File: src/rtl/apb_req_arbiter.sv
// Round-robin arbiter that funnels NREQ requesters onto one APB master command port.
// Define APB_ARB_FIXED_PRIO_EN for fixed priority (lowest req index always wins).

`ifndef ADDR_WIDTH
`define ADDR_WIDTH 32
`endif
`ifndef DATA_WIDTH
`define DATA_WIDTH 32
`endif
`ifndef STRB_SIZE
`define STRB_SIZE 4
`endif

module apb_req_arbiter_lane #(
    parameter int CW = 1
) (
    input  logic          sel,
    input  logic [CW-1:0] cmd,
    output logic [CW-1:0] cmd_sel
);
    assign cmd_sel = sel ? cmd : '0;
endmodule

module apb_req_arbiter #(
    parameter int NREQ       = 4,
    parameter int ADDR_WIDTH = `ADDR_WIDTH,
    parameter int DATA_WIDTH = `DATA_WIDTH,
    parameter int STRB_SIZE  = `STRB_SIZE
) (
    input  logic                       clk,
    input  logic                       rst_n,
    input  logic [NREQ-1:0]            req,
    input  logic [NREQ-1:0]            wr_i,
    input  logic [NREQ*ADDR_WIDTH-1:0] addr_i,
    input  logic [NREQ*DATA_WIDTH-1:0] wdata_i,
    input  logic [NREQ*STRB_SIZE-1:0]  strb_i,
    output logic [NREQ-1:0]            grant,
    output logic [NREQ-1:0]            ack,
    output logic [DATA_WIDTH-1:0]      rdata_o,
    output logic                       m_trnsfr,
    output logic                       m_wr,
    output logic [ADDR_WIDTH-1:0]      m_address,
    output logic [DATA_WIDTH-1:0]      m_data_in,
    output logic [STRB_SIZE-1:0]       m_strb,
    input  logic                       m_enable,
    input  logic                       m_ready,
    input  logic [DATA_WIDTH-1:0]      m_data_out
);
    localparam int CW = 1 + ADDR_WIDTH + DATA_WIDTH + STRB_SIZE;
    localparam int IW = (NREQ > 1) ? $clog2(NREQ) : 1;

    typedef struct packed {
        logic                  wr;
        logic [ADDR_WIDTH-1:0] addr;
        logic [DATA_WIDTH-1:0] data;
        logic [STRB_SIZE-1:0]  strb;
    } cmd_t;

    typedef enum logic [1:0] {IDLE, ISSUE, WAIT, ACK} state_t;

    state_t                     state, state_nxt;
    cmd_t                       cmd_q;
    logic [DATA_WIDTH-1:0]      rdata_q;
    logic [NREQ-1:0]            pick;
    logic [NREQ-1:0][CW-1:0]    lane_cmd;
    logic [CW-1:0]              cmd_pick;

    // Each lane masks its own command with the one-hot pick; the OR gives the winner.
    for (genvar g = 0; g < NREQ; g++) begin : g_lane
        cmd_t cmd_in;
        assign cmd_in.wr   = wr_i[g];
        assign cmd_in.addr = addr_i[g*ADDR_WIDTH +: ADDR_WIDTH];
        assign cmd_in.data = wdata_i[g*DATA_WIDTH +: DATA_WIDTH];
        assign cmd_in.strb = strb_i[g*STRB_SIZE +: STRB_SIZE];

        apb_req_arbiter_lane #(.CW(CW)) u_lane (
            .sel     (pick[g]),
            .cmd     (cmd_in),
            .cmd_sel (lane_cmd[g])
        );
    end

    always_comb begin
        cmd_pick = '0;
        for (int i = 0; i < NREQ; i++)
            cmd_pick = cmd_pick | lane_cmd[i];
    end

`ifdef APB_ARB_FIXED_PRIO_EN
    // Isolate the lowest set request bit.
    assign pick = req & (~req + NREQ'(1));
`else
    logic [IW-1:0] last_grant;
    logic [IW-1:0] owner;
    logic          found;

    always_comb begin
        pick  = '0;
        found = 1'b0;
        for (int i = 1; i <= NREQ; i++) begin
            if (!found && req[IW'((int'(last_grant) + i) % NREQ)]) begin
                pick[IW'((int'(last_grant) + i) % NREQ)] = 1'b1;
                found = 1'b1;
            end
        end
    end

    always_comb begin
        owner = '0;
        for (int i = 0; i < NREQ; i++)
            if (grant[i]) owner = IW'(i);
    end

    // Pointer moves only on completion, so an aborted transfer does not consume a turn.
    always_ff @(posedge clk or negedge rst_n) begin
        if (!rst_n)
            last_grant <= IW'(NREQ - 1);
        else if (state == ACK)
            last_grant <= owner;
    end
`endif

    always_comb begin
        state_nxt = state;
        case (state)
            IDLE:    if (|req) state_nxt = ISSUE;
            ISSUE:   state_nxt = WAIT;
            WAIT:    if (m_enable && m_ready) state_nxt = ACK;
            ACK:     state_nxt = IDLE;
            default: state_nxt = IDLE;
        endcase
    end

    always_ff @(posedge clk or negedge rst_n) begin
        if (!rst_n) begin
            state   <= IDLE;
            grant   <= '0;
            cmd_q   <= '0;
            rdata_q <= '0;
        end else begin
            state <= state_nxt;
            case (state)
                IDLE: if (|req) begin
                    grant <= pick;
                    cmd_q <= cmd_pick;
                end
                WAIT: if (m_enable && m_ready)
                    rdata_q <= cmd_q.wr ? '0 : m_data_out;
                ACK: begin
                    grant   <= '0;
                    cmd_q   <= '0;
                    rdata_q <= '0;
                end
                default: ;
            endcase
        end
    end

    assign m_trnsfr  = (state == ISSUE);
    assign ack       = (state == ACK) ? grant : '0;
    assign rdata_o   = rdata_q;
    assign m_wr      = cmd_q.wr;
    assign m_address = cmd_q.addr;
    assign m_data_in = cmd_q.data;
    assign m_strb    = cmd_q.strb;

endmodule

File: config.mk
export PLATFORM = asap7
export DESIGN_NAME = apb_req_arbiter
export DESIGN_NICKNAME = d
export VERILOG_FILES = /design/src/rtl/apb_req_arbiter.sv
export SDC_FILE = /design/constraint.sdc
export NUM_CORES = 1
export LEC_CHECK = 0
export ABC_AREA = 1
export BUFFER_PORTS_ARGS = -buffer_cell BUFx4_ASAP7_75t_R
export CAP_MARGIN = 20
export CORE_MARGIN = 1
export CORE_UTILIZATION = 45
export CORNER = TC
export DETAILED_ROUTE_END_ITERATION = 6
export GPL_TIMING_DRIVEN = 0
export PLACE_DENSITY = 0.91
export SLEW_MARGIN = 20
export SYNTH_ARGS = -nofsm -noshare
export SYNTH_HDL_FRONTEND = slang
export SYNTH_SLANG_ARGS = --single-unit
File: constraint.sdc
# times in ps, capacitances in fF
create_clock -name clk -period 380 [get_ports clk]
set_clock_uncertainty 20 [all_clocks]
set_input_delay 95 -clock clk [delete_from_list [all_inputs] [get_ports clk]]
set_output_delay 95 -clock clk [all_outputs]
set_load 2 [all_outputs]
# Yosys cells after proc, flatten, opt, wreduce, memory -nomap -nowiden
# Index checks and enable logic that the tools add are counted.
# classes
magnitude_cmp	8
n_mux	45
reduce_logical	18
n_eq_ne	5
n_addsub	4
bitwise	6
# op_table
op	count
69-bit 2-to-1 mux	5
69-bit bitwise OR	3
69-bit one-hot mux with 2 select lines	1
32-bit 2-to-1 mux	2
32-bit one-hot mux with 2 select lines	1
4-bit 2-to-1 mux	6
2-bit by 4-bit less-than comparator with 1-bit output (second input constant)	4
1-bit 2-to-1 mux	16
4-bit bitwise OR	3
1-bit binary-select mux with 2-bit select	4
1-bit demux with 2-bit select	4
2-bit by 1-bit >= comparator with 1-bit output (second input constant)	4
1-bit logical AND	8
2-bit 2-to-1 mux	4
2-bit one-hot mux with 4 select lines	1
4-bit one-hot mux with 2 select lines	1
2-bit AND reduction	3
2-bit by 1-bit adder with 2-bit output (second input constant)	2
2-bit adder (second input constant)	2
2-bit == test (second input constant)	2
2-bit != test (second input constant)	2
2-bit nonzero test	2
4-bit OR reduction	1
1-bit zero test	3
other kinds (2)	2
# word_totals
input_bits	316
register_bits	109
out_inout_bits	110
wordCells	94

# Depth between registers and ports, before layout
# Gate-level depths: netlist of run 1.
# depth
word_depth	20
mapped_depth	13
mapped_depth_nobuf	11

# By module
# Synthesis of run 1 repeated with hierarchy kept, for this count alone.
# hier_totals
hier_cells	971
hier_area_um2	118.127
# by_module_without_submodules
mod	cells_each	n_inst	seq_area_each_um2	area_each_um2
apb_req_arbiter	667	1	40.562	88.559
apb_req_arbiter_lane	76	4	0.000	7.392

# Least setup slack after synthesis of run 1
# No wires, ideal clock.
# synth_timing
kind	register to register
start	register last_grant[0]
end	register cmd_q, in the netlist m_address[10]
path_buffers	1
setup_time_ps	22.0
stages_incl_launch_ff	13
path_slack_ps	18.2
period_less_slack_ps	361.8
required_time_ps	338.0
t_arrival_ps	319.8
path_cell_list	DFFASRHQNx1 INVx2 NAND2x1 AOI21x1 NOR2x2 INVx2 NAND2x1 OAI21x1 NOR2x1 AOI21x1 BUFx6f AOI21x1 NAND2x2
# synth_between
elab_chain_len	20
word_cells_on_any_way	61
cone_classes	add/sub: 4; order compare: 8; mux: 33; bitwise: 6; reduce/logical: 10
# synth_lines
item	line	source
from (decl)	93	logic [IW-1:0] last_grant;
from (signal assigned)	117	last_grant <= IW'(NREQ - 1);
from (signal assigned)	119	last_grant <= owner;
parallel branches: the longest is 13 deep, another holds 2-bit by 4-bit less-than comparator with 1-bit output	--	
4-bit 2-to-1 mux *	101	if (!found && req[IW'((int'(last_grant) + i) % NREQ)]) begin
69-bit 2-to-1 mux	21	assign cmd_sel = sel ? cmd : '0;
69-bit bitwise OR (2 in a row)	86	cmd_pick = cmd_pick | lane_cmd[i];
69-bit bitwise OR *	86	
69-bit 2-to-1 mux *	143	IDLE: if (|req) begin
69-bit one-hot mux with 2 select lines *	142	case (state)
to (signal assigned)	145	cmd_q <= cmd_pick;
to (decl)	62	cmd_t cmd_q;
# Mark *: on every way between the ends. The select of a mux whose other input is x is not followed.
# A chain may end at the register's enable or synchronous reset.

# Worst setup path after layout of run 1
# layout_timing
start	register last_grant[0]
end	register cmd_q, in the netlist m_strb[0]
# Same word-level chain as after synthesis.

==> impl_metrics.yaml, run 1 <==
status:
  status: "complete, but fails checks"
  failed_checks: "setup timing"
cells_and_area:
  areaGrowthSynthToFinish_pct: 42.3
  final_common_cell: "BUFx4"
  n_antenna_cell: 0
  nets: 1481
  layout-drive-gt1-share_pct: 46.8
  final_cell_mix: "BUFx4, INVx1, DFFASRHQNx1, TIEHIx1, NAND2x2"
logic_synthesis:
  synth_comb_area_leader: "simple AND/OR/NAND/NOR gates"
  synthSimpleGateAreaFrac_pct: 35.3
  synth_cell_types: 25
  seq_area_frac_synth_pct: 40.4
  synth_cells: 742
  synth_adder_area_share_pct: 0
  synthesis.area_um2: 100
  synth-compound-area-share_pct: 13.7
  ys_ff_latch: 107
  syn_avg_cell_area_um2: 0.135
  synth_warnings: 1
  synthXorXnorAreaFrac_pct: 0.319
clocking:
  root_buffer: "BUFx4"
  clk_pin_slew_worst_paths_ps: 36
  cts_tree: "built"
  h-tree-depth: 3
  cts-hold-fix-buffers: 0
  clock_path_buffers: 2
  clkLatencyLatePin_ps: 68
  cts_inserted_buffers: 9
  cts.sinks: 107
route:
  dr.pass1.iters: 4
  wl_mm: 2.50
  wl_per_cell_um: 1.95
  drt_iter0_markers: 108
  ant_nets: 0
  vias: 7897
  via_per_inst: 6.17
  drc: 0
setup_path:
  cp-start-kind: "flip-flop"
  worstSetupPathType: "reg -> reg"
  cp_max_fo: 8
  crit_required_ps: 412
  regToRegSetupSlack_ps: -4
  end_kind: "flip-flop"
  ff2ff_path_depth: 11
  crit_arrival_ps: 415
  r2r_end: "m_strb[0]$_DFFE_PN0P_"
  reg2reg_from: "last_grant[0]$_DFFE_PN1P_"
power:
  finalPower_mw: 1.95
  p_int_mw: 1.09
  power.switching_uw: 860
  powerDensity_mw_per_mm2: 13600
  ir_drop_mv: 4.59
  leakagePower_nw: 124
  swShare_pct: 44.1
  p_comb_share_pct: 66.3
  clockPowerShare_pct: 9.7
  seq_power_share_pct: 24.0
floorplanning:
  die_h_um: 16.9
  num_io_pins: 426
  std_cell_rows: 55
  initial_utilization_pct: 45.4
  core-area_um2: 221
  dieArea_um2: 287
  die_w_um: 16.9
timing:
  max_freq_mhz: 2610
  slew_viol_final: 0
  finalWorstSetupSlack_ps: -3.68
  hold_violations: 0
  tightest_slew_ps: 83.7
  maxSlewHeadroom_pct: 73.8
  setup_tns_ps: -18.4
  finalCritPeriodShare_pct: 101
  fin_crit_ps: 384
  setup_violations: 9
  rsz0062_at_grt: "yes"
global_routing:
  grt_pass1_wl_mm: 3.87
  grt_use_total_pct: 10.6
  gr-total-overflow: 0
  grt_start_max_net_pins: 40
  grt_pass1_vias: 7795
place:
  io_buffers: 283
  place_congestion: 0.563
  hpwl_mm: 2.03
run:
  max-cap-violations: 0
min_path:
  hold_path_class: "in -> async"
-- what timing repair did --
| item | CTS | global route |
|---|---|---|
| endpoints found under the setup margin | 70 | 69 |
| pin swaps | 4 | 32 |
| resized for setup | 2 | 13 |
| setup buffers | 6 | 9 |
| gates cloned | 0 | 3 |
-- cell usage after synthesis --
| library cell | number | share of area [%] |
|---|---|---|
| AND4x1 | 33 | 3.4 |
| NAND2x2 | 88 | 13 |
| OAI22x1 | 1 | 0.15 |
| BUFx3 | 1 | 0.087 |
| TIELOx1 | 1 | 0.044 |
| XNOR2x2 | 1 | 0.16 |
| AOI21x1 | 65 | 7.5 |
| DFFASRHQNx1 | 107 | 40 |
| OA21x2 | 11 | 1.1 |
| AND2x2 | 68 | 5.9 |
| NOR2x2 | 2 | 0.29 |
| BUFx2 | 39 | 2.8 |
| NOR2x1 | 15 | 1.3 |
| TIEHIx1 | 1 | 0.044 |
| INVx2 | 2 | 0.12 |
| AO21x1 | 34 | 3.0 |
| OAI21x1 | 17 | 2.0 |
| INVx1 | 112 | 4.9 |
| AND3x1 | 59 | 5.1 |
| BUFx12f | 3 | 0.78 |
| OR5x1 | 1 | 0.12 |
| BUFx6f | 10 | 1.5 |
| XOR2x2 | 1 | 0.16 |
| NAND2x1 | 65 | 5.7 |
| NAND3x1 | 5 | 0.80 |
-- power groups by stage --
stage	sequential (mW)	combinational [mW]	clock (mW)
after global placement	0.477	1.23	0
after floorplan	0.473	0.908	0
after global routing	0.472	1.36	0.200
final	0.467	1.29	0.189
after CTS	0.469	1.26	0.192
after detailed placement	0.479	1.25	0
-- per-stage QoR --
| stage | setup slack (ps) | utilization [%] | hold slack, ps | instance area [µm²] | std cells |
|---|---|---|---|---|---|
| after global placement | -17.9 | 62.1 | 49.5 | 137 | 1244 |
| after floorplan | 18.2 | - | 48.3 | 105 | 851 |
| after global routing | -14.2 | 64.6 | 8.54 | 143 | 1280 |
| after detailed placement | -19.8 | 62.5 | 50.0 | 138 | 1246 |
| after CTS | -0.399 | 63.8 | 11.3 | 141 | 1268 |
| final | -3.68 | 64.6 | 10.5 | 143 | 1280 |
-- critical path: stages, from the launching register on --
cell and delay, ps:
DFFASRHQNx1 81, BUFx3 29, XOR2x2 37, OAI21x1 14, NAND2x1 22, AND4x1 36
NOR2x1 13, AOI21x1 23, BUFx6f 34, BUFx6f 29, NAND2x2 12, NAND2x2 12
-- area by class of cell --
cell class	instances	area, µm²
Fill cell	1157	78.4
Multi-Input combinational cell	466	49.8
Sequential cell	107	40.6
Timing Repair Buffer	303	31.9
Buffer	53	5.28
Inverter	114	5.02
Tie cell	111	4.86
Tap cell	110	3.21
Clock inverter	7	1.44
Clock buffer	9	0.919
-- cell families (layout without fill, tap and decap cells) --
group                     after synthesis  count (layout)
xor gates and xnor gates                2               2
other                                   2             111
and+or+nand+nor                       336             336
AOI/OAI and AO/OA                     128             128
buffers and inverters                 167             486
DFF                                   107             107
-- layer usage --
metal  GRT usage [%]  vias up  routed length, µm
M7                 0        -                  0
M6                 0        0                  0
M5              5.27        2                221
M4              4.30      198                299
M3              20.1      554               1140
M2              22.6     4086                839
M1                 -     3057                  -
-- worst max path at each step --
stage | cells after the start | endpoint | slack, ps | from
2_1_floorplan | 12 | m_address[10]$_DFFE_PN0P_ | 18 | last_grant[0]$_DFFE_PN1P_
3_3_place_gp | 12 | m_data_in[22]$_DFFE_PN0P_ | -18 | req[1]
3_5_place_dp | 8 | m_data_in[14]$_DFFE_PN0P_ | -20 | req[1]
4_1_cts | 13 | m_data_in[20]$_DFFE_PN0P_ | -0.4 | last_grant[0]$_DFFE_PN1P_
5_1_grt | 11 | m_strb[0]$_DFFE_PN0P_ | -14 | last_grant[0]$_DFFE_PN1P_
6_report | 11 | m_strb[0]$_DFFE_PN0P_ | -4 | last_grant[0]$_DFFE_PN1P_
-- sequential cells by signal (all words and copies together) (netlist names) --
name	count
m_data_in	32
last_grant	2
grant	2
state	2
m_wr	1
m_address	32
m_strb	4
rdata_o	32
Power figures use the tool's default switching activity.
==> inputs of run 2 (changes only) <==
--- a/config.mk
+++ b/config.mk
@@ -14,6 +14,7 @@
 export DETAILED_ROUTE_END_ITERATION = 6
 export GPL_TIMING_DRIVEN = 0
 export PLACE_DENSITY = 0.91
+export SETUP_SLACK_MARGIN = 10.0
 export SLEW_MARGIN = 20
 export SYNTH_ARGS = -nofsm -noshare
 export SYNTH_HDL_FRONTEND = slang
==> run 2 against run 1 <==
Global-route usage is 0.090 points higher; die area did not move; design area rose by 0.75%; first-iteration DRC count up 0.93%; sequential cell count unchanged; critical path type unchanged; the flow still finishes with violations (setup timing); clock power about the same; sequential share of layout area fell by 0.21 points; register-to-register slack about the same; non-clock buffer count rose by 2.
==> impl_metrics.yaml, run 2 (synthesized netlist as in run 1, its figures left out) <==
cells_and_area:
  n_antenna_cell: 0
  areaGrowthSynthToFinish_pct: 43.3
  nets: 1483
  final_common_cell: "BUFx4"
  layout-drive-gt1-share_pct: 46.8
  fill_cells: 1142
  final_cell_mix: "BUFx4, INVx1, DFFASRHQNx1, TIEHIx1, NAND2x2"
clocking:
  clock_path_buffers: 2
  cts.sinks: 107
  cts_inserted_buffers: 9
  root_buffer: "BUFx4"
  clk_pin_slew_worst_paths_ps: 36
  h-tree-depth: 3
  cts_tree: "built"
  clkLatencyLatePin_ps: 68
setup_path:
  cp-start-kind: "flip-flop"
  crit_arrival_ps: 412
  end_kind: "flip-flop"
  cp_top_family: "buffers and inverters"
  cp_max_fo: 10
  critPathBufInv: 4
  worstSetupPathType: "reg -> reg"
  crit_required_ps: 409
  max_stage_delay_ps: 81
  path_cells: "BUFx3 > XOR2x2 > OAI21x1 > NAND2x1 > BUFx3 > NAND3x1 > NOR2x1 > NOR2x1 > AOI21x1 > BUFx6f > BUFx6f > NAND2x1 > OAI21x1"
  critPathSlowestCell: "DFFASRHQNx1"
timing:
  tightest_slew_ps: 84.9
  rsz0062_at_grt: "yes"
  finalCritPeriodShare_pct: 101
  setup_violations: 15
  finalWorstSetupSlack_ps: -2.25
  setup_tns_ps: -13.3
  fin_crit_ps: 382
  slew_viol_final: 0
  max_freq_mhz: 2620
  maxSlewHeadroom_pct: 73.5
  hold_violations: 0
status:
  failed_checks: "setup timing"
  status: "complete, but fails checks"
floorplanning:
  core-area_um2: 221
  die_w_um: 16.9
  dieArea_um2: 287
  std_cell_rows: 55
  die_h_um: 16.9
  initial_utilization_pct: 45.4
  num_io_pins: 426
route:
  ant_nets: 0
  wl_per_cell_um: 1.96
  drc: 0
  vias: 7915
  wl_mm: 2.51
  dr.pass1.iters: 4
  via_per_inst: 6.17
  drt_iter0_markers: 109
place:
  io_buffers: 283
  hpwl_mm: 2.03
  pre_cts_slack_ps: -19.8
  place_congestion: 0.563
min_path:
  hold_path_class: "in -> async"
global_routing:
  grt_start_max_net_pins: 40
  grt_pass1_wl_mm: 3.90
  grt_pass1_vias: 7838
  grt_use_total_pct: 10.6
  gr-total-overflow: 0
power:
  leakagePower_nw: 127
  powerDensity_mw_per_mm2: 13600
  ir_drop_mv: 4.52
run:
  max-cap-violations: 0
run 2: metrics by stage:
stage / utilization (%) / total power, mW / hold slack [ps] / cell area, µm² / instances
6_report: 65.1 / 1.96 / 11.0 / 144 / 1282
4_1_cts: 64.7 / 1.96 / 11.3 / 143 / 1276
3_3_place_gp: 62.1 / 1.71 / 49.5 / 137 / 1244
5_1_grt: 65.1 / 2.04 / 8.54 / 144 / 1282
3_5_place_dp: 62.5 / 1.73 / 50.0 / 138 / 1246
2_1_floorplan: - / 1.38 / 48.3 / 105 / 851
run 2: power breakdown:
| part | total [mW] | internal [mW] | switching (mW) |
|---|---|---|---|
| logic | 1.31 | 0.614 | 0.692 |
| registers | 0.469 | 0.428 | 0.0409 |
| clock network | 0.188 | 0.0574 | 0.131 |
| total | 1.96 | 1.10 | 0.864 |
run 2: cell type report:
| type | instances | area [µm²] | share of cell area [%] |
|---|---|---|---|
| Buffer | 52 | 5.77 | 4.01 |
| Clock buffer | 9 | 0.919 | 0.638 |
| Clock inverter | 7 | 1.44 | 1.00 |
| Inverter | 114 | 5.02 | 3.48 |
| Multi-Input combinational cell | 466 | 49.7 | 34.5 |
| Sequential cell | 107 | 40.6 | 28.2 |
| Tap cell | 110 | 3.21 | 2.23 |
| Tie cell | 111 | 4.86 | 3.37 |
| Timing Repair Buffer | 306 | 32.6 | 22.6 |
run 2: worst paths after layout:
| path | start | to | slack [ps] | cells past startpoint |
|---|---|---|---|---|
| min in group clk | wdata_i[62] | m_data_in[30]$_DFFE_PN0P_ | 26 | 3 |
| worst max-delay path | last_grant[0]$_DFFE_PN1P_ | m_data_in[14]$_DFFE_PN0P_ | -2 | 13 |
| worst max register to register | last_grant[0]$_DFFE_PN1P_ | m_data_in[14]$_DFFE_PN0P_ | -2 | 13 |
| worst min-delay path | rst_n | rdata_o[13]$_DFFE_PN0P_ | 11 | 1 |
| max in group asynchronous | rst_n | last_grant[1]$_DFFE_PN1P_ | 201 | 3 |
| worst min register to register | rdata_o[9]$_DFFE_PN0P_ | rdata_o[9]$_DFFE_PN0P_ | 48 | 2 |
run 2: timing repair:
| item | in CTS | in global routing |
|---|---|---|
| pin swaps | 22 | 1 |
| hold buffers | 0 | 0 |
| setup endpoints to repair | 72 | 72 |
| resized for setup | 20 | 8 |
| setup buffers | 11 | 4 |
| gates cloned | 3 | 3 |
run 2: worst register-to-register path, delay by kind of cell (launching register included):
kind / cells / stage delay (ps)
AOI/OAI and AO/OA: 3 / 43
xor gates and xnor gates: 1 / 38
buffers and inverters: 4 / 110
DFF: 1 / 81
and+or+nand+nor: 5 / 71
run 2: per-layer routing:
layer | share of wire, % | up-vias | GRT usage, % | wire length, µm
M1 | - | 3061 | - | -
M2 | 33 | 4085 | 22.8 | 840
M3 | 45 | 569 | 20.3 | 1140
M4 | 12 | 198 | 4.30 | 309
M5 | 8.8 | 2 | 5.26 | 222
M6 | 0 | 0 | 0 | 0
M7 | 0 | - | 0 | 0
==> inputs of run 3 (changes only) <==
==> constraint.sdc (replaced) <==
# times in ps, capacitances in fF
create_clock -name clk -period 450 [get_ports clk]
set_clock_uncertainty 20 [all_clocks]
set_input_delay 112.5 -clock clk [delete_from_list [all_inputs] [get_ports clk]]
set_output_delay 112.5 -clock clk [all_outputs]
set_load 2 [all_outputs]
==> run 3 against run 2 <==
The run now ends clean; first-iteration DRC count rose by 1.8%; critical path depth fell by 1; die area did not move; utilization fell by 1.6 points; sequential power fell by 16%; design area fell by 2.4%; clock power fell by 15%; maximum frequency fell by 4.3%; clock-buffer cell count did not move; worst hold slack improved by 17 ps; largest power group unchanged.
==> impl_metrics.yaml, run 3 (synthesized netlist as in run 1, its figures left out) <==
timing:
  max_freq_mhz: 2500
  finalWorstSetupSlack_ps: 50.6
  rsz0062_at_grt: "no"
  hold_violations: 0
  tightest_slew_ps: 102
  setup_tns_ps: 0
  finalCritPeriodShare_pct: 88.8
  slew_viol_final: 0
  fin_crit_ps: 399
  maxSlewHeadroom_pct: 68.3
  setup_violations: 0
  holdWs_ps: 28.1
route:
  via_per_inst: 6.18
  vias: 7803
  wl_per_cell_um: 1.95
  dr.pass1.iters: 3
  drt_iter0_markers: 111
  ant_nets: 0
  wl_mm: 2.46
  drc: 0
power:
  p_comb_share_pct: 65.5
  seq_power_share_pct: 24.6
  powerDensity_mw_per_mm2: 11400
  finalPower_mw: 1.61
  clockPowerShare_pct: 9.9
  swShare_pct: 44.7
  p_int_uw: 888
  leakagePower_nw: 119
  ir_drop_mv: 3.83
  power.switching_uw: 718
status:
  status: "complete, no violations"
setup_path:
  critPathBufInv: 3
  end_kind: "flip-flop"
  cp_top_family: "compound AO/OA/AOI/OAI gates"
  cp-start-kind: "flip-flop"
  cp_max_fo: 10
  crit_cells: 12
  crit_required_ps: 482
  critPathSlowestCell: "DFFASRHQNx1"
  path_cells: "INVx2 > NAND2x1 > AOI21x1 > NOR2x2 > INVx2 > NAND2x1 > OAI21x1 > NOR2x1 > AOI21x1 > BUFx6f > AOI21x1 > NAND2x2"
  worstSetupPathType: "reg -> reg"
  ff2ff_path_depth: 12
  cpMostUsedCell: "AOI21x1"
  max_stage_delay_ps: 84
  crit_arrival_ps: 431
global_routing:
  grt_pass1_vias: 7759
  grt_pass1_wl_mm: 3.86
  gr-total-overflow: 0
  grt_use_total_pct: 10.5
  grt_start_max_net_pins: 40
clocking:
  post_cts.repair.setup_buffers: 0
  cts_tree: "built"
  cts_repair_resize_count: 0
  cts.sinks: 107
  cts_inserted_buffers: 9
  h-tree-depth: 3
  cts-hold-fix-buffers: 0
  clk_pin_slew_worst_paths_ps: 37
  root_buffer: "BUFx4"
  clkLatencyLatePin_ps: 68
  clock_path_buffers: 2
floorplanning:
  initial_utilization_pct: 45.4
  dieArea_um2: 287
  die_h_um: 16.9
  num_io_pins: 426
  die_w_um: 16.9
  std_cell_rows: 55
  core-area_um2: 221
cells_and_area:
  layout-drive-gt1-share_pct: 45.7
  layout.cells.non_filler: 1262
  nets: 1463
  fill_cells: 1166
  multiInputGateArea_um2: 49.6
  final_cell_mix: "BUFx4, INVx1, DFFASRHQNx1, TIEHIx1, NAND2x2"
  layout.area.seq_um2: 40.6
  final_common_cell: "BUFx4"
  areaGrowthSynthToFinish_pct: 39.9
  n_antenna_cell: 0
place:
  placed_cells: 1246
  pre_cts_slack_ps: 32.7
  place_congestion: 0.563
  io_buffers: 283
  hpwl_mm: 2.03
min_path:
  hold_path_class: "in -> async"
run:
  max-cap-violations: 0
run 3: final cells by class:
type	count	area share (%)
plain buffers	53	3.68
clock buffers	9	0.653
clock inverters	7	1.03
inverters	114	3.57
multi-input cells	466	35.3
flip-flops and latches	107	28.9
well taps	110	2.28
tie cells	111	3.45
repair buffers	285	21.2
run 3: per-layer routing:
layer / wire length [µm] / GRT usage [%] / up-vias
M7: 0 / 0 / -
M6: 0 / 0 / 0
M5: 219 / 5.27 / 2
M4: 300 / 4.30 / 197
M3: 1120 / 20.1 / 531
M2: 820 / 22.5 / 4052
M1: - / - / 3021
run 3: power groups by stage:
| stage | registers (mW) | logic, mW | clock network (mW) |
|---|---|---|---|
| global route | 0.400 | 1.10 | 0.169 |
| detailed placement | 0.405 | 1.05 | 0 |
| finish | 0.395 | 1.05 | 0.159 |
| CTS | 0.396 | 1.06 | 0.162 |
| floorplan | 0.400 | 0.766 | 0 |
| global placement | 0.403 | 1.04 | 0 |
run 3: path summary, 6_finish.rpt:
check / from / end / slack [ps]
max reg2reg: last_grant[0]$_DFFE_PN1P_ / m_data_in[22]$_DFFE_PN0P_ / 51
min reg2reg: rdata_o[9]$_DFFE_PN0P_ / rdata_o[9]$_DFFE_PN0P_ / 48
max: last_grant[0]$_DFFE_PN1P_ / m_data_in[22]$_DFFE_PN0P_ / 51
min: rst_n / rdata_o[13]$_DFFE_PN0P_ / 28
max in group asynchronous: rst_n / last_grant[1]$_DFFE_PN1P_ / 253
min in group clk: addr_i[37] / m_address[5]$_DFFE_PN0P_ / 43
run 3: through the flow:
step / area [µm²] / util (%)
6_report: 141 / 63.5
5_1_grt: 141 / 63.5
4_1_cts: 141 / 63.5
3_5_place_dp: 138 / 62.5
3_3_place_gp: 137 / 62.1
2_1_floorplan: 105 / -
